`config.mk`:
```
export PLATFORM = asap7
export DESIGN_NAME = cte_rgb2yuv_gen
export DESIGN_NICKNAME = d
export VERILOG_FILES = /design/src/rtl/cte_rgb2yuv_gen.sv
export SDC_FILE = /design/constraint.sdc
export NUM_CORES = 1
export LEC_CHECK = 0
export ABC_CLOCK_PERIOD_IN_PS = 1375
export BUFFER_PORTS_ARGS = -buffer_cell BUFx2_ASAP7_75t_R
export CORE_UTILIZATION = 30
export CORNER = BC
export CTS_CLUSTER_SIZE = 30
export DETAILED_ROUTE_END_ITERATION = 10
export GPL_ROUTABILITY_DRIVEN = 0
export HOLD_SLACK_MARGIN = 5.0
export PLACE_DENSITY = 0.57
export SLEW_MARGIN = 25
export SYNTH_ARGS = -nofsm -noshare
export SYNTH_HDL_FRONTEND = slang
export SYNTH_SLANG_ARGS = --single-unit
```
`constraint.sdc`:
```
# times in ps, capacitances in fF
create_clock -name clk -period 1375 [get_ports clk]
set_input_delay 137.5 -clock clk [delete_from_list [all_inputs] [get_ports clk]]
set_output_delay 137.5 -clock clk [all_outputs]
set_load 1 [all_outputs]
```
`src/rtl/cte_rgb2yuv_gen.sv`:
```
// cte_rgb2yuv_gen: RGB to YUV colour-space converter with 4:4:4 / 4:2:2
// serialised output.
//
// Pixels are converted in one registered stage, land in a small FIFO one
// edge later, and a serializer FSM emits one component per cycle:
//   4:4:4 : U, Y, V per pixel
//   4:2:2 : U(avg), Y0, V(avg), Y1 per pixel pair
// A flush pulse drains an unpaired trailing pixel in 4:2:2 mode as U, Y, V.
//
// Ports:
//   clk         - clock, rising edge
//   reset       - synchronous active-high reset
//   sub422      - output format request (1 = 4:2:2, 0 = 4:4:4)
//   in_en       - rgb_in carries a pixel this cycle
//   rgb_in      - {R, G, B}, each DW bits unsigned
//   flush       - single-cycle pulse, drains an unpaired 4:2:2 pixel
//   busy        - pixel will not be accepted this cycle
//   out_valid   - yuv_out / out_chan valid
//   yuv_out     - component value (Y unsigned, U/V two's complement)
//   out_chan    - component tag: 0 = Y, 1 = U, 2 = V
//   dbg_state_o - serializer state (0 IDLE, 1 C0, 2 C1, 3 C2, 4 C3)
//
// Input handshake: a pixel is transferred on a rising edge where
// in_en=1 and busy=0; busy depends on registered state only, so it is
// stable for the whole cycle. With busy=1 the pixel is ignored.
module cte_rgb2yuv_gen #(
    parameter int DW    = 8,
    parameter int FRAC  = 8,
    parameter int DEPTH = 4
) (
    input  logic              clk,
    input  logic              reset,
    input  logic              sub422,
    input  logic              in_en,
    input  logic [3*DW-1:0]   rgb_in,
    input  logic              flush,
    output logic              busy,
    output logic              out_valid,
    output logic [DW-1:0]     yuv_out,
    output logic [1:0]        out_chan,
    output logic [2:0]        dbg_state_o
);

    localparam int AW = (DEPTH > 2) ? $clog2(DEPTH) : 1;
    localparam int CW = $clog2(DEPTH + 1);
    localparam int SW = DW + FRAC + 4;

    // round(c * 2^FRAC) for a coefficient given in thousandths.
    function automatic int coef(input int milli);
        int mag;
        mag = (milli < 0) ? -milli : milli;
        mag = (mag * (1 << FRAC) + 500) / 1000;
        return (milli < 0) ? -mag : mag;
    endfunction

    localparam logic signed [SW-1:0] K_YR = SW'(coef(299));
    localparam logic signed [SW-1:0] K_YG = SW'(coef(587));
    localparam logic signed [SW-1:0] K_YB = SW'(coef(114));
    localparam logic signed [SW-1:0] K_UR = SW'(coef(-169));
    localparam logic signed [SW-1:0] K_UG = SW'(coef(-331));
    localparam logic signed [SW-1:0] K_UB = SW'(coef(500));
    localparam logic signed [SW-1:0] K_VR = SW'(coef(500));
    localparam logic signed [SW-1:0] K_VG = SW'(coef(-419));
    localparam logic signed [SW-1:0] K_VB = SW'(coef(-81));
    localparam logic signed [SW-1:0] RND   = SW'(1 << (FRAC - 1));
    localparam logic signed [SW-1:0] Y_MAX = SW'((1 << DW) - 1);
    localparam logic signed [SW-1:0] S_MAX = SW'((1 << (DW - 1)) - 1);
    localparam logic signed [SW-1:0] S_MIN = ~S_MAX;

    typedef enum logic [2:0] {
        S_IDLE = 3'd0,
        S_C0   = 3'd1,
        S_C1   = 3'd2,
        S_C2   = 3'd3,
        S_C3   = 3'd4
    } state_t;

    function automatic logic [DW-1:0] sat_u(input logic signed [SW-1:0] x);
        if (x < 0)          return '0;
        else if (x > Y_MAX) return '1;
        else                return x[DW-1:0];
    endfunction

    function automatic logic [DW-1:0] sat_s(input logic signed [SW-1:0] x);
        if (x < S_MIN)      return S_MIN[DW-1:0];
        else if (x > S_MAX) return S_MAX[DW-1:0];
        else                return x[DW-1:0];
    endfunction

    // ---------------- conversion stage ----------------
    logic signed [SW-1:0] r_s, g_s, b_s, sum_y, sum_u, sum_v;
    logic                 accept;
    logic                 conv_vld_q;
    logic [3*DW-1:0]      conv_q;

    assign r_s = $signed({{(SW-DW){1'b0}}, rgb_in[3*DW-1:2*DW]});
    assign g_s = $signed({{(SW-DW){1'b0}}, rgb_in[2*DW-1:DW]});
    assign b_s = $signed({{(SW-DW){1'b0}}, rgb_in[DW-1:0]});

    assign sum_y = (K_YR * r_s + K_YG * g_s + K_YB * b_s + RND) >>> FRAC;
    assign sum_u = (K_UR * r_s + K_UG * g_s + K_UB * b_s + RND) >>> FRAC;
    assign sum_v = (K_VR * r_s + K_VG * g_s + K_VB * b_s + RND) >>> FRAC;

    assign accept = in_en && !busy;

    always_ff @(posedge clk) begin
        if (reset) begin
            conv_vld_q <= 1'b0;
            conv_q     <= '0;
        end else begin
            conv_vld_q <= accept;
            if (accept) conv_q <= {sat_u(sum_y), sat_s(sum_u), sat_s(sum_v)};
        end
    end

    // ---------------- FIFO of converted pixels {Y, U, V} ----------------
    logic [3*DW-1:0] mem_q [DEPTH];
    logic [AW-1:0]   wr_ptr_q, rd_ptr_q;
    logic [CW-1:0]   count_q, count_d, pop_ext, rem, need;
    logic [1:0]      pop_n;
    state_t          state_q;
    logic            pair_q, mode_q, flush_pend_q;

    // Entries leave on the last component of a group: one for a single
    // pixel group (C2), two for a 4:2:2 pair (C3).
    always_comb begin
        pop_n = 2'd0;
        if (state_q == S_C2 && !pair_q) pop_n = 2'd1;
        if (state_q == S_C3)            pop_n = 2'd2;
    end

    assign pop_ext = {{(CW-2){1'b0}}, pop_n};
    assign count_d = count_q + {{(CW-1){1'b0}}, conv_vld_q} - pop_ext;
    assign rem     = count_q - pop_ext;
    assign need    = mode_q ? CW'(2) : CW'(1);

    // The in-flight pixel always has a slot: busy looks one write ahead.
    assign busy = (count_q == CW'(DEPTH)) ||
                  ((count_q == CW'(DEPTH - 1)) && conv_vld_q);

    always_ff @(posedge clk) begin
        if (conv_vld_q) mem_q[wr_ptr_q] <= conv_q;
    end

    always_ff @(posedge clk) begin
        if (reset) begin
            wr_ptr_q <= '0;
            rd_ptr_q <= '0;
            count_q  <= '0;
        end else begin
            if (conv_vld_q) wr_ptr_q <= wr_ptr_q + AW'(1);
            rd_ptr_q <= rd_ptr_q + AW'(pop_n);
            count_q  <= count_d;
        end
    end

    // ---------------- serializer FSM ----------------
    logic unpaired, single_active;

    // Odd number of pixels held (FIFO plus in-flight) means a trailing one.
    assign unpaired      = count_q[0] ^ conv_vld_q;
    assign single_active = (state_q != S_IDLE) && !pair_q;

    always_ff @(posedge clk) begin
        if (reset) begin
            state_q      <= S_IDLE;
            pair_q       <= 1'b0;
            flush_pend_q <= 1'b0;
            mode_q       <= sub422;
        end else begin
            // Mode only changes with nothing queued, converting or emitting.
            if (state_q == S_IDLE && count_q == '0 && !conv_vld_q)
                mode_q <= sub422;
            if (flush && mode_q && unpaired && !single_active)
                flush_pend_q <= 1'b1;
            case (state_q)
                S_IDLE: begin
                    if (count_q >= need) begin
                        state_q <= S_C0;
                        pair_q  <= mode_q;
                    end else if (mode_q && flush_pend_q &&
                                 count_q == CW'(1) && !conv_vld_q) begin
                        state_q      <= S_C0;
                        pair_q       <= 1'b0;
                        flush_pend_q <= 1'b0;
                    end
                end
                S_C0: state_q <= S_C1;
                S_C1: state_q <= S_C2;
                S_C2: begin
                    if (pair_q) begin
                        state_q <= S_C3;
                    end else if (rem >= need) begin
                        state_q <= S_C0;
                        pair_q  <= mode_q;
                    end else begin
                        state_q <= S_IDLE;
                    end
                end
                S_C3: begin
                    if (rem >= need) begin
                        state_q <= S_C0;
                        pair_q  <= mode_q;
                    end else begin
                        state_q <= S_IDLE;
                    end
                end
                default: state_q <= S_IDLE;
            endcase
        end
    end

    assign dbg_state_o = state_q;

    // ---------------- output mux ----------------
    logic [3*DW-1:0] h0, h1;
    logic [DW:0]     u_sum, v_sum;

    assign h0 = mem_q[rd_ptr_q];
    assign h1 = mem_q[rd_ptr_q + AW'(1)];

    // Sign-extend to DW+1, add with rounding, arithmetic shift by one.
    assign u_sum = {h0[2*DW-1], h0[2*DW-1:DW]} + {h1[2*DW-1], h1[2*DW-1:DW]} + 1'b1;
    assign v_sum = {h0[DW-1], h0[DW-1:0]} + {h1[DW-1], h1[DW-1:0]} + 1'b1;

    always_comb begin
        out_valid = 1'b0;
        out_chan  = 2'd0;
        yuv_out   = '0;
        case (state_q)
            S_C0: begin
                out_valid = 1'b1;
                out_chan  = 2'd1;
                yuv_out   = pair_q ? u_sum[DW:1] : h0[2*DW-1:DW];
            end
            S_C1: begin
                out_valid = 1'b1;
                out_chan  = 2'd0;
                yuv_out   = h0[3*DW-1:2*DW];
            end
            S_C2: begin
                out_valid = 1'b1;
                out_chan  = 2'd2;
                yuv_out   = pair_q ? v_sum[DW:1] : h0[DW-1:0];
            end
            S_C3: begin
                out_valid = 1'b1;
                out_chan  = 2'd0;
                yuv_out   = h1[3*DW-1:2*DW];
            end
            default: ;
        endcase
    end

endmodule

```
`asap7_excerpts/config.mk`:
```
# From asap7/config.mk (excerpt)
# A value set with ?= is a default, which the design's own settings replace.
export DONT_USE_CELLS          = *x1p*_ASAP7* *xp*_ASAP7*
export DONT_USE_CELLS          += SDF* ICG*
export PLACE_DENSITY ?= 0.60
export MIN_ROUTING_LAYER       ?= M2
export MIN_CLK_ROUTING_LAYER   ?= M4
export MAX_ROUTING_LAYER       ?= M7
```
`asap7_excerpts/tech.lef`:
```
# From asap7/lef/asap7_tech_1x_201209.lef (excerpt)
LAYER M2
  TYPE ROUTING ;
  DIRECTION HORIZONTAL ;
  WIDTH 0.018 ;
  PITCH 0.045 0.036 ;
END M2
LAYER M3
  TYPE ROUTING ;
  DIRECTION VERTICAL ;
  PITCH 0.036 ;
  WIDTH 0.018 ;
END M3
LAYER M4
  TYPE ROUTING ;
  DIRECTION HORIZONTAL ;
  PITCH 0.048 ;
  WIDTH 0.024 ;
END M4
LAYER M5
  TYPE ROUTING ;
  DIRECTION VERTICAL ;
  PITCH 0.048 ;
  WIDTH 0.024 ;
END M5
LAYER M6
  TYPE ROUTING ;
  DIRECTION HORIZONTAL ;
  PITCH 0.064 ;
  WIDTH 0.032 ;
END M6
LAYER M7
  TYPE ROUTING ;
  DIRECTION VERTICAL ;
  PITCH 0.064 ;
  WIDTH 0.032 ;
  TYPE ROUTING ;
  DIRECTION VERTICAL ;
END M7
# From asap7/lef/asap7sc7p5t_28_R_1x_220121a.lef (excerpt)
SITE asap7sc7p5t
  CLASS CORE ;
  SIZE 0.054 BY 0.270 ;
END asap7sc7p5t
```
`asap7_excerpts/setRC.tcl`:
```
# From asap7/setRC.tcl (excerpt)
# Resistance in kohm and capacitance in fF, per um of wire. Final timing uses extracted values instead.
set_layer_rc -layer M2 -resistance 4.62311E-02 -capacitance 1.84542E-01
set_layer_rc -layer M3 -resistance 3.63251E-02 -capacitance 1.53955E-01
set_layer_rc -layer M4 -resistance 2.03083E-02 -capacitance 1.89434E-01
set_layer_rc -layer M5 -resistance 1.93005E-02 -capacitance 1.71593E-01
set_layer_rc -layer M6 -resistance 1.18619E-02 -capacitance 1.76146E-01
set_layer_rc -layer M7 -resistance 1.25311E-02 -capacitance 1.47030E-01
set_wire_rc -signal -resistance 3.23151E-02 -capacitance 1.73323E-01
set_wire_rc -clock -resistance 5.13971E-02 -capacitance 1.44549E-01
```
`asap7_excerpts/cells.lib`:
```
/* Parts of the Liberty data used for synthesis and timing (excerpt, values as in the source). It
   holds, for a selection of cell families, the type with the most instances after synthesis (run
   1). Some cells of the worst setup path after layout (run 1) are included. Delay tables are given
   for some arcs of that path, cut to the rows and columns near its slews and loads. Of an arc's
   conditions, only those that set its delay on the path are kept. The other tables are samples, cut
   to their first index points. Units and nominal conditions, the same in each file, are given once.
   Everything else is left out. */
/* asap7/lib/NLDM/asap7sc7p5t_INVBUF_RVT_FF_nldm_220122.lib.gz */
library (asap7sc7p5t_INVBUF_RVT_FF_nldm_211120) {
  delay_model : table_lookup;
  capacitive_load_unit (1,ff);
  leakage_power_unit : "1pW";
  time_unit : "1ps";
  voltage_unit : "1V";
  nom_temperature : 0;
  nom_voltage : 0.77;
  operating_conditions (PVT_0P77V_0C) {
    process : 1;
    temperature : 0;
    voltage : 0.77;
  }
  lu_table_template (delay_template_7x7_x1) {
    variable_1 : input_net_transition;
    variable_2 : total_output_net_capacitance;
  }
  cell (BUFx2_ASAP7_75t_R) {
    area : 0.0729;
    pin (Y) {
      direction : output;
      function : "A";
      timing () {
        related_pin : "A";
        timing_sense : positive_unate;
        timing_type : combinational;
        cell_fall (delay_template_7x7_x1) {
          index_1 ("5, 10");
          index_2 ("11.52, 23.04");
          values ( \
            "26.363, 39.8217", \
            "27.9712, 41.4448" \
          );
        }
      }
    }
    pin (A) {
      direction : input;
      capacitance : 0.577042;
    }
  }
  cell (INVx1_ASAP7_75t_R) {
    area : 0.04374;
    leakage_power () {
      value : 32.6162;
    }
    pin (Y) {
      direction : output;
      function : "!A";
    }
    pin (A) {
      direction : input;
      capacitance : 0.683716;
    }
  }
}
/* asap7/lib/NLDM/asap7sc7p5t_OA_RVT_FF_nldm_211120.lib.gz */
library (asap7sc7p5t_OA_RVT_FF_nldm_211120) {
  lu_table_template (delay_template_7x7_x1) {
    variable_1 : input_net_transition;
    variable_2 : total_output_net_capacitance;
  }
  cell (OA21x2_ASAP7_75t_R) {
    area : 0.10206;
    pin (Y) {
      direction : output;
      function : "(A1 * B) + (A2 * B)";
      timing () {
        related_pin : "A1";
        timing_sense : positive_unate;
        timing_type : combinational;
        cell_fall (delay_template_7x7_x1) {
          index_1 ("10, 20, 40");
          index_2 ("1.44, 2.88");
          values ( \
            "18.0556, 20.5361", \
            "20.2547, 22.7275", \
            "23.7309, 26.284" \
          );
        }
      }
    }
    pin (A1) {
      direction : input;
      capacitance : 0.618357;
    }
    pin (A2) {
      direction : input;
      capacitance : 0.64849;
    }
    pin (B) {
      direction : input;
      capacitance : 0.636321;
    }
  }
}
/* asap7/lib/NLDM/asap7sc7p5t_SIMPLE_RVT_FF_nldm_211120.lib.gz */
library (asap7sc7p5t_SIMPLE_RVT_FF_nldm_250407) {
  lu_table_template (delay_template_7x7) {
    variable_1 : input_net_transition;
    variable_2 : total_output_net_capacitance;
  }
  power_lut_template (power_template_7x7) {
    variable_1 : input_transition_time;
    variable_2 : total_output_net_capacitance;
  }
  cell (FAx1_ASAP7_75t_R) {
    area : 0.20412;
    cell_leakage_power : 145.43;
    leakage_power () {
      value : 145.43;
    }
    pin (CON) {
      direction : output;
      function : "(!A * !B) + (!A * !CI) + (!B * !CI)";
      internal_power () {
        related_pin : "CI";
        rise_power (power_template_7x7) {
          index_1 ("5, 10, 20");
          index_2 ("0.72, 1.44, 2.88");
          values ( \
            "0.563796, 0.567679, 0.570539", \
            "0.555499, 0.561588, 0.566847", \
            "0.542444, 0.551325, 0.55994" \
          );
        }
      }
    }
    pin (SN) {
      direction : output;
      function : "(A * B * !CI) + (A * !B * CI) + (!A * B * CI) + (!A * !B * !CI)";
      timing () {
        related_pin : "CI";
        timing_sense : positive_unate;
        timing_type : combinational;
        when : "(!A * B)";
        cell_fall (delay_template_7x7) {
          index_1 ("5, 10, 20");
          index_2 ("0.72, 1.44, 2.88, 5.76");
          values ( \
            "26.2513, 35.3848, 53.402, 89.0951", \
            "27.638, 36.8233, 54.9027, 90.6886", \
            "30.5261, 39.8049, 57.9584, 93.8075" \
          );
        }
      }
      timing () {
        related_pin : "CI";
        timing_sense : non_unate;
        timing_type : combinational;
        cell_fall (delay_template_7x7) {
          index_1 ("5, 10, 20");
          index_2 ("0.72, 1.44, 2.88, 5.76");
          values ( \
            "26.2513, 35.3848, 53.402, 89.0951", \
            "27.638, 36.8233, 54.9027, 90.6886", \
            "30.5261, 39.8049, 57.9584, 93.8075" \
          );
        }
      }
    }
    pin (A) {
      direction : input;
      capacitance : 2.04328;
    }
    pin (B) {
      direction : input;
      capacitance : 2.24198;
    }
    pin (CI) {
      direction : input;
      capacitance : 1.65129;
    }
  }
  cell (NAND2x1_ASAP7_75t_R) {
    area : 0.08748;
    cell_leakage_power : 73.0228;
    leakage_power () {
      value : 73.0228;
    }
    pin (Y) {
      direction : output;
      function : "(!A) + (!B)";
    }
    pin (A) {
      direction : input;
      capacitance : 1.07898;
    }
    pin (B) {
      direction : input;
      capacitance : 1.08055;
    }
  }
  cell (OR2x2_ASAP7_75t_R) {
    area : 0.08748;
    pin (Y) {
      direction : output;
      function : "(A) + (B)";
      timing () {
        related_pin : "B";
        timing_sense : positive_unate;
        timing_type : combinational;
        cell_rise (delay_template_7x7) {
          index_1 ("5, 10");
          index_2 ("1.44, 2.88");
          values ( \
            "13.5232, 15.8733", \
            "15.043, 17.3886" \
          );
        }
      }
    }
    pin (A) {
      direction : input;
      capacitance : 0.574119;
    }
    pin (B) {
      direction : input;
      capacitance : 0.572042;
    }
  }
  cell (XNOR2x2_ASAP7_75t_R) {
    area : 0.16038;
    cell_leakage_power : 154.365;
    leakage_power () {
      value : 154.365;
    }
    pin (Y) {
      direction : output;
      function : "(A * B) + (!A * !B)";
      timing () {
        related_pin : "A";
        timing_sense : non_unate;
        timing_type : combinational;
        cell_rise (delay_template_7x7) {
          index_1 ("5, 10, 20, 40");
          index_2 ("1.44, 2.88");
          values ( \
            "20.7353, 23.0027", \
            "21.8907, 24.1635", \
            "23.9129, 26.1828", \
            "26.8231, 29.0927" \
          );
        }
      }
      internal_power () {
        related_pin : "B";
        rise_power (power_template_7x7) {
          index_1 ("5, 10, 20");
          index_2 ("1.44, 2.88, 5.76");
          values ( \
            "1.28126, 1.30148, 1.31864", \
            "1.26902, 1.28803, 1.30624", \
            "1.2616, 1.28099, 1.29937" \
          );
        }
      }
    }
    pin (A) {
      direction : input;
      capacitance : 1.08224;
    }
    pin (B) {
      direction : input;
      capacitance : 1.01434;
    }
  }
}
```
# Word level (Yosys, flattened, before mapping)
# Memory sizes are Yosys's and may differ from the RTL's. A register that Yosys moved wholly into a read port is not among the register bits.
# Index checks and enable logic that the tools add are counted.
[word_totals] reg_bits=38 ram_bits=96 in_bits=29 out_inout_bits=15 elab_cells=112 memories=1
[memory_table] name="mem_q" depth=4 word_bits=24 rd=2 rd_clocked_by_memory_dff=1 wr=1 line_no="117" rtl="logic [3*DW-1:0] mem_q [DEPTH];"
[classes] n_addsub=19 mul=7 n_lt_le_gt_ge=8 n_eq_ne=9 muxes=34 bitwise_logic=1 reduce_logical=24
[ops] cell="8-bit two-way mux" n=8
[ops] cell="19-bit by 9-bit adder with 20-bit output, second input constant" n=2
[ops] cell="16-bit by 17-bit adder with 18-bit output" n=2
[ops] cell="8-bit by 9-bit multiplier with 17-bit output, first input constant" n=2
[ops] cell="8-bit one-hot mux with 4 select lines" n=1
[ops] cell="7-bit by 8-bit multiplier with 15-bit output, first input constant" n=2
[ops] cell="12-bit by 8-bit greater-than comparator with 1-bit output, second input constant" n=2
[ops] cell="12-bit by 8-bit < comparator with 1-bit output, second input constant" n=2
[ops] cell="18-bit by 15-bit adder with 19-bit output" n=1
[ops] cell="18-bit by 16-bit adder with 19-bit output" n=1
[ops] cell="18-bit by 8-bit adder with 19-bit output, second input constant" n=1
[ops] cell="17-bit by 13-bit adder with 18-bit output" n=1
[ops] cell="8-bit by 8-bit adder with 9-bit output" n=2
[ops] cell="9-bit by 1-bit adder with 9-bit output, second input constant" n=2
[ops] cell="15-bit by 16-bit adder with 17-bit output" n=1
[ops] cell="7-bit by 9-bit multiplier with 16-bit output, first input constant" n=1
[ops] cell="1-bit two-way mux" n=16
[ops] cell="6-bit by 9-bit multiplier with 15-bit output, first input constant" n=1
[ops] cell="3-bit one-hot mux with 5 select lines" n=1
[ops] cell="5-bit by 8-bit multiplier with 13-bit output, first input constant" n=1
[ops] cell="1-bit logical AND" n=12
[ops] cell="11-bit by 8-bit greater-than comparator with 1-bit output, second input constant" n=1
[ops] cell="11-bit by 1-bit < comparator with 1-bit output, second input constant" n=1
[ops] cell="3-bit by 2-bit equality test with 1-bit output, second input constant" n=3
[ops] cell="other kinds (21)" n=35

# Depth between registers and ports, before layout
# Gate-level depths: netlist (run 1).
[logic_depth] ltp_word=9 depth_mapped=30 depth_no_buf=28

# Worst setup path after synthesis (run 1)
# Ideal clock, no wire load.
[synth_timing] path_type="input -> register" start="in rgb_in[8]" end="reg conv_q[22]" setup_ps=15.4 arrival_ps=856.5 required_ps=1359.6 slack_ps=503.1 stages=25 n_path_buf=1 cell_sequence="BUFx4f INVx1 FAx1 XOR2x2 FAx1 FAx1 XNOR2x2 XNOR2x2 XNOR2x2 FAx1 INVx1 FAx1 INVx1 FAx1 XOR2x2 FAx1 INVx1 FAx1 OA21x2 AO21x1 OA21x2 OR3x1 XNOR2x2 OR2x2 AO32x1"
[synth_between] elab_chain_len=7 word_cells_on_any_way=8 cone_classes="3 x add/sub; 1 x mul; 2 x order compare; 2 x mux"
[synth_rtl] element="from (decl)" line_no="35" rtl="input logic [3*DW-1:0] rgb_in,"
[synth_rtl] element="7-bit by 8-bit multiplier with 15-bit output (*)" line_no="100" rtl="assign sum_y = (K_YR * r_s + K_YG * g_s + K_YB * b_s + RND) >>> FRAC;"
[synth_rtl] element="15-bit by 16-bit adder with 17-bit output (*)" line_no="100"
[synth_rtl] element="17-bit by 13-bit adder with 18-bit output (*)" line_no="100"
[synth_rtl] element="18-bit by 8-bit adder with 19-bit output (*)" line_no="100"
[synth_rtl] element="11-bit by 8-bit greater-than comparator with 1-bit output" line_no="80" rtl="else if (x > Y_MAX) return '1;"
[synth_rtl] element="8-bit two-way mux" line_no="80"
[synth_rtl] element="8-bit two-way mux (*)" line_no="79" rtl="if (x < 0) return '0;"
[synth_rtl] element="to (signal assigned)" line_no="112" rtl="if (accept) conv_q <= {sat_u(sum_y), sat_s(sum_u), sat_s(sum_v)};"
[synth_rtl] element="to (decl)" line_no="94" rtl="logic [3*DW-1:0] conv_q;"
# Mark *: on every way between the ends. The rest lies on a longest branch, timed or not.
# A chain may end at the register's enable or synchronous reset.

# Worst setup path in the final report (run 1)
[layout_timing] start="in rgb_in[11]" end="reg conv_q[22]"
# Same word-level chain as after synthesis.

# Use of the excerpt's cells after synthesis (run 1)
[synth_cells_by_type] lib_cell="INVx1" n=249 area_um2=10.891
[synth_cells_by_type] lib_cell="NAND2x1" n=169 area_um2=14.784
[synth_cells_by_type] lib_cell="FAx1" n=157 area_um2=32.047
[synth_cells_by_type] lib_cell="XNOR2x2" n=135 area_um2=21.651
[synth_cells_by_type] lib_cell="BUFx2" n=97 area_um2=7.071
[synth_cells_by_type] lib_cell="OA21x2" n=96 area_um2=9.798
[synth_cells_by_type] lib_cell="OR2x2" n=23 area_um2=2.012
[synth_cells_by_type] lib_cell="types not in the excerpt (36)" n=877 area_um2=119.410
[synth_cells_by_type] lib_cell="all cells" n=1803 area_um2=217.665

# Cell delays on the worst setup path of the routed design (run 1)
# With extracted wires. A load is pins plus wire; the timer also models wire resistance, so a delay can differ from the table's value at that load.
[layout_path_start] path_type="input -> register" input_arrival_ps=137.5
[layout_arcs] lib_cell="BUFx2" arc="A to Y" edges="fall to fall" wire_delay_in_ps=0.1 input_slew_ps=0.2 output_load_fF=21.70 cell_delay_ps=33.5 out_arrival_ps=171.1
[layout_arcs] lib_cell="INVx1" arc="A to Y" edges="fall to rise" wire_delay_in_ps=6.1 input_slew_ps=64.6 output_load_fF=12.31 cell_delay_ps=55.9 out_arrival_ps=233.0
[layout_arcs] lib_cell="FAx1" arc="B to SN" edges="rise to fall" wire_delay_in_ps=1.2 input_slew_ps=84.9 output_load_fF=4.03 cell_delay_ps=90.5 out_arrival_ps=324.7
[layout_arcs] lib_cell="XOR2x2" arc="A to Y" edges="fall to rise" wire_delay_in_ps=0.2 input_slew_ps=83.5 output_load_fF=1.78 cell_delay_ps=37.9 out_arrival_ps=362.8
[layout_arcs] lib_cell="FAx1" arc="CI to SN" edges="rise to fall" wire_delay_in_ps=0.2 input_slew_ps=11.3 output_load_fF=5.16 cell_delay_ps=82.8 out_arrival_ps=445.8
[layout_arcs] lib_cell="FAx1" arc="B to CON" edges="fall to rise" wire_delay_in_ps=0.3 input_slew_ps=107.2 output_load_fF=2.57 cell_delay_ps=50.3 out_arrival_ps=496.4
[layout_arcs] lib_cell="XNOR2x2" arc="A to Y" edges="rise to fall" wire_delay_in_ps=0.2 input_slew_ps=62.7 output_load_fF=0.98 cell_delay_ps=33.2 out_arrival_ps=529.8
[layout_arcs] lib_cell="XNOR2x2" arc="B to Y" edges="fall to rise" wire_delay_in_ps=0.1 input_slew_ps=8.9 output_load_fF=3.64 cell_delay_ps=24.3 out_arrival_ps=554.1
[layout_arcs] lib_cell="XNOR2x2" arc="A to Y" edges="rise to fall" wire_delay_in_ps=1.2 input_slew_ps=16.6 output_load_fF=1.82 cell_delay_ps=28.0 out_arrival_ps=583.3
[layout_arcs] lib_cell="FAx1" arc="CI to SN" edges="fall to fall" wire_delay_in_ps=0.1 input_slew_ps=9.6 output_load_fF=0.73 cell_delay_ps=27.7 out_arrival_ps=611.1
[layout_arcs] lib_cell="INVx1" arc="A to Y" edges="fall to rise" wire_delay_in_ps=0.1 input_slew_ps=20.9 output_load_fF=1.80 cell_delay_ps=12.8 out_arrival_ps=624.0
[layout_arcs] lib_cell="FAx1" arc="CI to SN" edges="rise to fall" wire_delay_in_ps=0.2 input_slew_ps=16.2 output_load_fF=0.76 cell_delay_ps=29.9 out_arrival_ps=654.1
[layout_arcs] lib_cell="INVx1" arc="A to Y" edges="fall to rise" wire_delay_in_ps=0.0 input_slew_ps=25.3 output_load_fF=1.77 cell_delay_ps=13.6 out_arrival_ps=667.7
[layout_arcs] lib_cell="FAx1" arc="CI to SN" edges="rise to fall" wire_delay_in_ps=0.2 input_slew_ps=17.1 output_load_fF=3.89 cell_delay_ps=68.6 out_arrival_ps=736.5
[layout_arcs] lib_cell="XOR2x2" arc="A to Y" edges="fall to rise" wire_delay_in_ps=0.4 input_slew_ps=79.9 output_load_fF=3.50 cell_delay_ps=40.5 out_arrival_ps=777.4
[layout_arcs] lib_cell="FAx1" arc="B to CON" edges="rise to fall" wire_delay_in_ps=0.2 input_slew_ps=16.3 output_load_fF=3.52 cell_delay_ps=26.9 out_arrival_ps=804.5
[layout_arcs] lib_cell="INVx1" arc="A to Y" edges="fall to rise" wire_delay_in_ps=0.2 input_slew_ps=44.1 output_load_fF=1.73 cell_delay_ps=17.2 out_arrival_ps=821.9
[layout_arcs] lib_cell="FAx1" arc="CI to CON" edges="rise to fall" wire_delay_in_ps=0.1 input_slew_ps=21.2 output_load_fF=1.78 cell_delay_ps=20.2 out_arrival_ps=842.2
[layout_arcs] lib_cell="OA21x2" arc="A1 to Y" edges="fall to fall" wire_delay_in_ps=0.1 input_slew_ps=27.9 output_load_fF=0.76 cell_delay_ps=20.4 out_arrival_ps=862.7
[layout_arcs] lib_cell="AO21x1" arc="B to Y" edges="fall to fall" wire_delay_in_ps=0.0 input_slew_ps=6.7 output_load_fF=2.61 cell_delay_ps=20.5 out_arrival_ps=883.3
[layout_arcs] lib_cell="OA21x2" arc="A1 to Y" edges="fall to fall" wire_delay_in_ps=0.2 input_slew_ps=16.6 output_load_fF=0.68 cell_delay_ps=18.2 out_arrival_ps=901.6
[layout_arcs] lib_cell="OR3x1" arc="C to Y" edges="fall to fall" wire_delay_in_ps=0.0 input_slew_ps=6.2 output_load_fF=1.16 cell_delay_ps=21.5 out_arrival_ps=923.2
[layout_arcs] lib_cell="XNOR2x2" arc="A to Y" edges="fall to rise" wire_delay_in_ps=0.1 input_slew_ps=10.8 output_load_fF=1.72 cell_delay_ps=22.5 out_arrival_ps=945.7
[layout_arcs] lib_cell="OR2x2" arc="B to Y" edges="rise to rise" wire_delay_in_ps=0.1 input_slew_ps=9.7 output_load_fF=0.60 cell_delay_ps=13.6 out_arrival_ps=959.4
[layout_arcs] lib_cell="AO32x1" arc="A1 to Y" edges="rise to rise" wire_delay_in_ps=0.0 input_slew_ps=6.3 output_load_fF=0.69 cell_delay_ps=16.8 out_arrival_ps=976.2
[layout_path_end] arrival_ps=976.3 required_ps=1419.8 slack_ps=443.5

==> qor.yml, run 1 <==
status:
  status: "completed"
global_routing:
  grt_max_degree: 62
  grt_overflow: 0
  grt_usage_pct: 6.91
  grt_pass1_wl_um: 7370
  grt_pass1_vias: 13600
finish:
  n_fill_cell: 3207
  multi_input_area_um2: 159
  seq_area_um2: 39.1
  mostFrequentLayoutCells: "INVx1, NAND2x1, FAx1, XNOR2x2, DFFHQNx1"
  diodes: 0
  fin_cells: 2026
  drive_gt1_share_pct: 36.0
  layout_commonest_cell: "INVx1"
  final_nets: 1952
  syn_to_final_growth_pct: 4.78
sta:
  slew_headroom_pct: 35.2
  drv_slew: 0
  setup-tns-final_ps: 0
  min_period_ps: 931
  worstMarginPinSlew_ps: 207
  setup_violations: 0
  max_freq_mhz: 1070
  finalHoldViolations: 0
  rsz0062_at_grt: "false"
  period_share_pct: 67.7
  skew_ps: 6.35
worst_setup_path:
  startpoint_type: "primary input"
  r2r-start: "conv_vld_q"
  endpoint_kind: "register"
  worstSetupPathType: "primary input to register"
  crit_arrival_ps: 976
  critPathMaxStageDelay_ps: 91
  r2r.worst_path.cells: 7
  critPathSlowestCell: "FAx1"
  path_common_cell: "FAx1"
  r2r_end: "conv_q[1]"
  crit_fanout: 23
  required_ps: 1420
  worst-r2r-setup-slack_ps: 1058
worst_hold_path:
  min_from: "mem_q[1][15]"
  hp-class: "register to register"
  worstHoldPathCells: 1
  min_to: "mem_q[1][15]"
logic_synthesis:
  synth_area_per_cell_um2: 0.121
  synth_top_area_cell: "DFFHQNx1"
  async_flop_share_pct: 0
  ys_top_cells_by_area: "DFFHQNx1, FAx1, XNOR2x2"
  ys_seq_area_share_pct: 18.0
  synth_fp_nets: 1989
  syn-cell-area_um2: 218
  yosysWarningCount: 1
  syn_inst: 1803
  ys_ff_latch: 134
  synth_cell_type_count: 43
  netlist.area_leader.share_pct: 18.0
  synth_top_flop_cell: "DFFHQNx1"
pwr:
  power_density_nw_per_um2: 8670
  seq_power_share_pct: 15.6
  p_clk_share_pct: 11.0
  switching_share_pct: 41.4
  finalPower_mw: 1.98
  vdd_ir_drop_max_v: 0.00539
  p_switching_mw: 0.820
  p_comb_share_pct: 73.4
  p_int_mw: 1.16
  p_leak_nw: 159
clocking:
  cts-root-buf: "BUFx8"
  path_clk_slew_ps: 9
  clk_latency_ps: 61
  cts-htree-levels: 4
  hold_buffers: 0
  cts_setup_buffers: 0
  cts.sinks: 134
  cts_resized: 0
  clock_path_buffers: 2
  cts_tree: "done"
  cts_buffers: 17
detailed_routing:
  wl_per_cell_um: 2.36
  via_count: 14800
  drtPass1Iterations: 4
  viasPerCell: 7.29
  wl_m4_um: 327
  wl_um: 4780
  drt-m2-wl_um: 1920
  m3_wirelength_um: 2450
  route.detailed.drc: 0
  drtIter0Drc: 356
  ant_nets: 0
place:
  io_buffers: 43
  hpwl_um: 3720
  dp.cells: 1995
floorplan:
  die_w_um: 28.9
  initial_core_util_pct: 30.3
  die_h_um: 28.9
  core_um2: 719
  boundaryPins: 44
  die_area_um2: 837
  fp-row-count: 99
run:
  cap_violations: 0
[worst max-delay path, delay by kind of cell]
kind                       cells  cell delay [ps]
AOI/OAI and AO/OA              4               76
xor gates and xnor gates       6              186
adders and majority gates      8              397
buffers and inverters          5              133
and+or+nand+nor                2               35
[power by group through the flow]
stage	Sequential [mW]	Combinational, mW	Clock [mW]
floorplan	0.300	1.33	0
global placement	0.312	1.44	0
detailed placement	0.313	1.46	0
CTS	0.309	1.46	0.219
global route	0.313	1.52	0.224
finish	0.309	1.45	0.217
[cells in the mapped netlist, types with 23 or more instances]
cell type	number
INVx1	249
OR3x1	44
XOR2x2	46
AND2x2	130
NOR2x1	56
DFFHQNx1	134
FAx1	157
BUFx2	97
OA211x2	71
AOI21x1	61
AND3x1	51
NAND2x1	169
MAJx2	34
AO21x1	120
OR2x2	23
XNOR2x2	135
OA21x2	96
[per-stage QoR]
stage                     cell area [um2]  hold slack, ps  setup WS, ps  util, %
after detailed placement              221            35.9           386     30.7
final                                 228            36.0           444     31.7
after floorplan                       218            34.6           503        -
after global routing                  228            37.1           415     31.7
after global placement                221            35.5           398     30.7
after CTS                             228            36.2           449     31.7
[layout make-up]
| cell class | instances | share of cell area (%) |
|---|---|---|
| multi-input combinational | 1310 | 69.9 |
| sequential | 134 | 17.1 |
| inverter | 254 | 4.90 |
| tap | 248 | 3.17 |
| clock buffer | 27 | 3.15 |
| timing repair buffer | 49 | 1.60 |
| clock inverter | 4 | 0.128 |
[sequential cells by signal, summed over array words and instances, names as in the netlist]
register      flops
mode_q            1
flush_pend_q      1
conv_q           24
rd_ptr_q          2
dbg_state_o       3
pair_q            1
count_q           3
mem_q            96
wr_ptr_q          2
conv_vld_q        1
[how the worst max path moves through the flow]
stage | from | cells after the start | slack (ps) | end
3_5_place_dp | rgb_in[11] | 25 | 386 | conv_q[22]
2_1_floorplan | rgb_in[8] | 25 | 503 | conv_q[22]
3_3_place_gp | rgb_in[11] | 25 | 398 | conv_q[22]
6_report | rgb_in[11] | 25 | 444 | conv_q[22]
5_1_grt | rgb_in[11] | 25 | 415 | conv_q[22]
4_1_cts | rgb_in[11] | 25 | 449 | conv_q[22]
[layer usage]
layer	track usage [%]	part of all wire (%)
M7	0	0
M2	16.7	40
M5	1.12	1.7
M4	1.14	6.8
M3	14.4	51
M6	0	0
[logic make-up after synthesis]
family | Yosys count | share of synthesized area [%]
AND/OR/NAND/NOR | 505 | 20.7
AO/OA/AOI/OAI | 430 | 22.2
buffers and inverters | 359 | 8.80
adder cells (fa/ha/maj) | 191 | 16.8
XOR/XNOR | 184 | 13.6
flip-flops | 134 | 18.0
(Power assumes the default switching activity.)
==> run 2, diff against run 1 <==
- ABC_CLOCK_PERIOD_IN_PS: 1375 -> 928
- clock period: 1375 -> 928 ps (I/O delays scaled with it)
==> run 2 against run 1 <==
  * Utilization is 0.20 points higher
  * First-iteration DRC count is 2.2% higher
  * Power increased by 49%
  * Sequential cell count unchanged
  * Clock power grew 58%
  * Wire length grew 0.86%
  * Cell count is 0.54% higher
  * Cell area is 0.62% higher
  * Via count increased by 1.2%
  * Register-to-register slack got worse by 450 ps
  * Worst hold slack improved by 0.29 ps
  * Largest power group unchanged
==> qor.yml, run 2 (synthesis results as in run 1) <==
sta:
  drv_slew: 0
  finalHoldViolations: 0
  max_freq_mhz: 1190
  slew_headroom_pct: 34.7
  worstMarginPinSlew_ps: 209
  min_period_ps: 837
  skew_ps: 9.78
  period_share_pct: 90.2
  setup-tns-final_ps: 0
  setup_violations: 0
  setup_ws_ps: 90.7
  rsz0062_at_grt: "false"
detailed_routing:
  viasPerCell: 7.34
  drtPass1Iterations: 5
  via_count: 14900
  wl_um: 4820
  wl_per_cell_um: 2.36
  ant_nets: 0
  route.detailed.drc: 0
  drtIter0Drc: 364
clocking:
  cts.sinks: 134
  cts_resized: 0
  hold_buffers: 0
  clock_path_buffers: 2
  cts_tree: "done"
  cts_buffers: 17
  clk_latency_ps: 64
  path_clk_slew_ps: 10
  cts-root-buf: "BUFx8"
  cts_setup_buffers: 0
  cts-htree-levels: 4
floorplan:
  initial_core_util_pct: 30.3
  core_um2: 719
  boundaryPins: 44
  die_area_um2: 837
  fp-row-count: 99
  die_w_um: 28.9
  die_h_um: 28.9
finish:
  drive_gt1_share_pct: 36.4
  regMostFlops: "mem_q"
  largest_register_ffs: 96
  syn_to_final_growth_pct: 5.43
  fin_cells: 2037
  mostFrequentLayoutCells: "INVx1, NAND2x1, FAx1, XNOR2x2, DFFHQNx1"
  n_fill_cell: 3230
  diodes: 0
  layout_commonest_cell: "INVx1"
  reg_top3: "mem_q x96, conv_q x24"
  final_nets: 1962
worst_setup_path:
  r2r-start: "rd_ptr_q[0]"
  r2r.worst_path.cells: 5
  crit_fanout: 10
  r2r_end: "rd_ptr_q[1]"
  crit_arrival_ps: 885
  required_ps: 975
  startpoint_type: "primary input"
  worst-r2r-setup-slack_ps: 604
  endpoint_kind: "register"
  worstSetupPathType: "primary input to register"
place:
  dp.cells: 2005
  place_ws_ps: 25.9
  io_buffers: 43
  hpwl_um: 3710
worst_hold_path:
  min_from: "mem_q[1][15]"
  hp-class: "register to register"
  worstHoldPathCells: 1
  min_to: "mem_q[1][15]"
status:
  status: "completed"
global_routing:
  grt_overflow: 0
  grt_pass1_vias: 13600
  grt_pass1_wl_um: 7370
  grt_max_degree: 104
  grt_usage_pct: 6.93
pwr:
  p_leak_nw: 161
  vdd_ir_drop_max_v: 0.00691
  power_density_nw_per_um2: 12900
  finalPower_mw: 2.95
run:
  cap_violations: 0
==> run 2: critical path, stage by stage <==
cell,delay [ps]
BUFx2,22
INVx1,34
FAx1,79
XOR2x2,38
FAx1,85
FAx1,50
XNOR2x2,33
XNOR2x2,24
XNOR2x2,28
FAx1,28
INVx1,12
FAx1,29
INVx1,13
FAx1,68
XOR2x2,40
FAx1,27
INVx1,17
FAx1,20
OA21x2,20
AO21x1,21
OA21x2,18
OR3x1,21
XNOR2x2,23
OR2x2,14
AO32x1,17
==> run 2: where the power goes <==
part           switching (mW)  internal, mW  leakage, nW  total, mW
registers              0.0874         0.370         20.6      0.457
clock network           0.109         0.233         7.82      0.342
logic                    1.03          1.13          132       2.15
total                    1.22          1.73          161       2.95
==> run 2: cell type report <==
cell class | count | area, um2 | area share (%)
Multi-Input combinational cell | 1310 | 159 | 69.5
Tap cell | 248 | 7.23 | 3.15
Clock buffer | 25 | 7.39 | 3.22
Timing Repair Buffer | 59 | 4.59 | 2.00
Clock inverter | 7 | 0.569 | 0.248
Inverter | 254 | 11.2 | 4.87
Sequential cell | 134 | 39.1 | 17.0
==> run 2: worst max path at each step <==
stage	end	depth (start not counted)	start
after floorplan	conv_q[22]	25	rgb_in[8]
after global placement	conv_q[22]	25	rgb_in[8]
after detailed placement	conv_q[22]	25	rgb_in[8]
after CTS	conv_q[22]	25	rgb_in[8]
after global routing	conv_q[22]	25	rgb_in[8]
final	conv_q[22]	25	rgb_in[8]
==> run 2: stage by stage <==
step | hold WS, ps | util [%] | area (um2)
finish | 36.2 | 31.9 | 229
global route | 38.1 | 31.9 | 229
CTS | 36.7 | 31.9 | 229
detailed placement | 36.5 | 30.8 | 222
global placement | 35.4 | 30.8 | 222
floorplan | 34.6 | - | 218
==> run 2: per-layer routing <==
| metal | GRT usage, % | wire length, um | vias up |
|---|---|---|---|
| M6 | 0 | 0 | 0 |
| M7 | 0 | 0 | - |
| M2 | 16.3 | 1880 | 8690 |
| M3 | 14.7 | 2470 | 709 |
| M5 | 1.08 | 73 | 0 |
| M4 | 1.38 | 394 | 56 |
| M1 | - | - | 5490 |
==> run 3, diff against run 2 <==
- CORE_ASPECT_RATIO: not set -> 1.5
==> run 3 against run 2 <==
  * Largest cell class unchanged
  * Critical path type unchanged
  * Cell count fell by 0.20%
  * Power is 0.59% higher
  * Wire length grew 1.5%
  * Maximum frequency increased by 5.3%
  * Die area increased by 0.27%
  * Worst setup slack improved by 42 ps
  * Clock power is essentially flat
  * Non-clock buffer count increased by 2
==> qor.yml, run 3 (synthesis results as in run 1) <==
finish:
  final_util_pct: 32.1
  largest_register_ffs: 96
  drive_gt1_share_pct: 36.5
  regMostFlops: "mem_q"
  final_nets: 1964
  diodes: 0
  syn_to_final_growth_pct: 5.56
  mostFrequentLayoutCells: "INVx1, NAND2x1, FAx1, XNOR2x2, DFFHQNx1"
  reg_top3: "mem_q x96, conv_q x24"
  layout_commonest_cell: "INVx1"
  fin_cells: 2033
worst_setup_path:
  crit_arrival_ps: 839
  crit_fanout: 10
  startpoint_type: "primary input"
  r2r-start: "conv_vld_q"
  endpoint_kind: "register"
  worstSetupPathType: "primary input to register"
  required_ps: 972
  r2r.worst_path.cells: 7
  worst-r2r-setup-slack_ps: 615
  r2r_end: "conv_q[3]"
  cp-startpoint: "rgb_in[11]"
  crit_path_end: "conv_q[22]"
floorplan:
  die_w_um: 24.0
  core_um2: 716
  boundaryPins: 44
  initial_core_util_pct: 30.4
  die_area_um2: 840
  fp-row-count: 121
  die_h_um: 35.0
detailed_routing:
  route.detailed.drc: 0
  drtPass1Iterations: 4
  ant_nets: 0
  wl_um: 4890
  viasPerCell: 7.26
  drtIter0Drc: 282
  via_count: 14800
  wl_per_cell_um: 2.41
sta:
  setup-tns-final_ps: 0
  hold_ws_ps: 36.0
  drv_slew: 0
  finalHoldViolations: 0
  min_period_ps: 795
  period_share_pct: 85.7
  max_freq_mhz: 1260
  worstMarginPinSlew_ps: 208
  skew_ps: 5.18
  slew_headroom_pct: 35.1
  setup_violations: 0
  rsz0062_at_grt: "false"
clocking:
  cts_buffers: 17
  hold_buffers: 0
  clk_latency_ps: 61
  path_clk_slew_ps: 10
  cts_setup_buffers: 0
  cts_tree: "done"
  cts-root-buf: "BUFx8"
  cts.sinks: 134
  clock_path_buffers: 2
  cts_resized: 0
  cts-htree-levels: 4
pwr:
  p_leak_nw: 162
  switching_share_pct: 41.4
  power_density_nw_per_um2: 12900
  seq_power_share_pct: 15.3
  vdd_ir_drop_max_v: 0.00573
  p_int_mw: 1.74
  p_comb_share_pct: 73.1
  p_clk_share_pct: 11.5
  p_switching_mw: 1.23
global_routing:
  grt_max_degree: 107
  grt_pass1_vias: 13900
  grt_usage_pct: 7.04
  grt_overflow: 0
  grt_pass1_wl_um: 7510
worst_hold_path:
  hp-class: "register to register"
place:
  io_buffers: 43
  dp.cells: 2000
  hpwl_um: 3880
status:
  status: "completed"
run:
  cap_violations: 0
==> run 3: changes by cell type in the layout (fill, tap and decap cells not counted), sizes merged <==
cell | before | now
INV | 261 | 260
BUF | 84 | 87
==> run 3: cell type report <==
class / instances / area (um2)
Clock buffer: 26 / 7.46
Clock inverter: 6 / 0.539
Fill cell: 3245 / 486
Inverter: 254 / 11.2
Multi-Input combinational cell: 1310 / 159
Sequential cell: 134 / 39.1
Tap cell: 242 / 7.06
Timing Repair Buffer: 61 / 5.00
==> run 3: layer usage <==
metal	vias to the layer above	share of wire [%]	global-route usage, %	wire (um)
M5	0	2.0	1.43	97
M6	0	0	0	0
M7	-	0	0	0
M1	5497	-	-	-
M3	562	58	17.2	2840
M2	8640	34	14.0	1690
M4	51	5.4	0.959	265
==> run 3: power groups by stage <==
stage | clock network [mW] | registers, mW | logic (mW)
6_report | 0.343 | 0.456 | 2.17
5_1_grt | 0.353 | 0.462 | 2.27
4_1_cts | 0.345 | 0.457 | 2.19
3_5_place_dp | 0 | 0.463 | 2.18
3_3_place_gp | 0 | 0.462 | 2.17
2_1_floorplan | 0 | 0.444 | 1.98
==> run 3: how the worst min path moves through the flow <==
stage | startpoint | to | slack (ps) | cells past startpoint
2_1_floorplan | mem_q[1][15] | mem_q[1][15] | 35 | 1
3_3_place_gp | mem_q[1][15] | mem_q[1][15] | 36 | 1
3_5_place_dp | mem_q[1][15] | mem_q[1][15] | 36 | 1
4_1_cts | mem_q[1][15] | mem_q[1][15] | 37 | 1
5_1_grt | mem_q[1][15] | mem_q[1][15] | 38 | 1
6_report | mem_q[1][15] | mem_q[1][15] | 36 | 1
==> run 3: through the flow <==
step | instance area (um2) | setup WS, ps | power [mW]
detailed placement | 221 | 68.3 | 2.65
global route | 230 | 101 | 3.08
CTS | 229 | 133 | 2.99
finish | 230 | 133 | 2.97
global placement | 221 | 76.0 | 2.63
floorplan | 218 | 101 | 2.42
==> run 3: worst max-delay path: stages <==
cell	delay, ps
BUFx2	12
INVx1	36
FAx1	89
NAND2x1	33
FAx1	92
XNOR2x2	34
XNOR2x2	27
XNOR2x2	23
FAx1	28
INVx1	13
FAx1	31
INVx1	14
FAx1	67
XOR2x2	40
FAx1	28
INVx1	17
FAx1	20
OA21x2	20
AO21x1	21
OA21x2	18
OR3x1	21
XNOR2x2	22
OR2x2	14
AO32x1	17
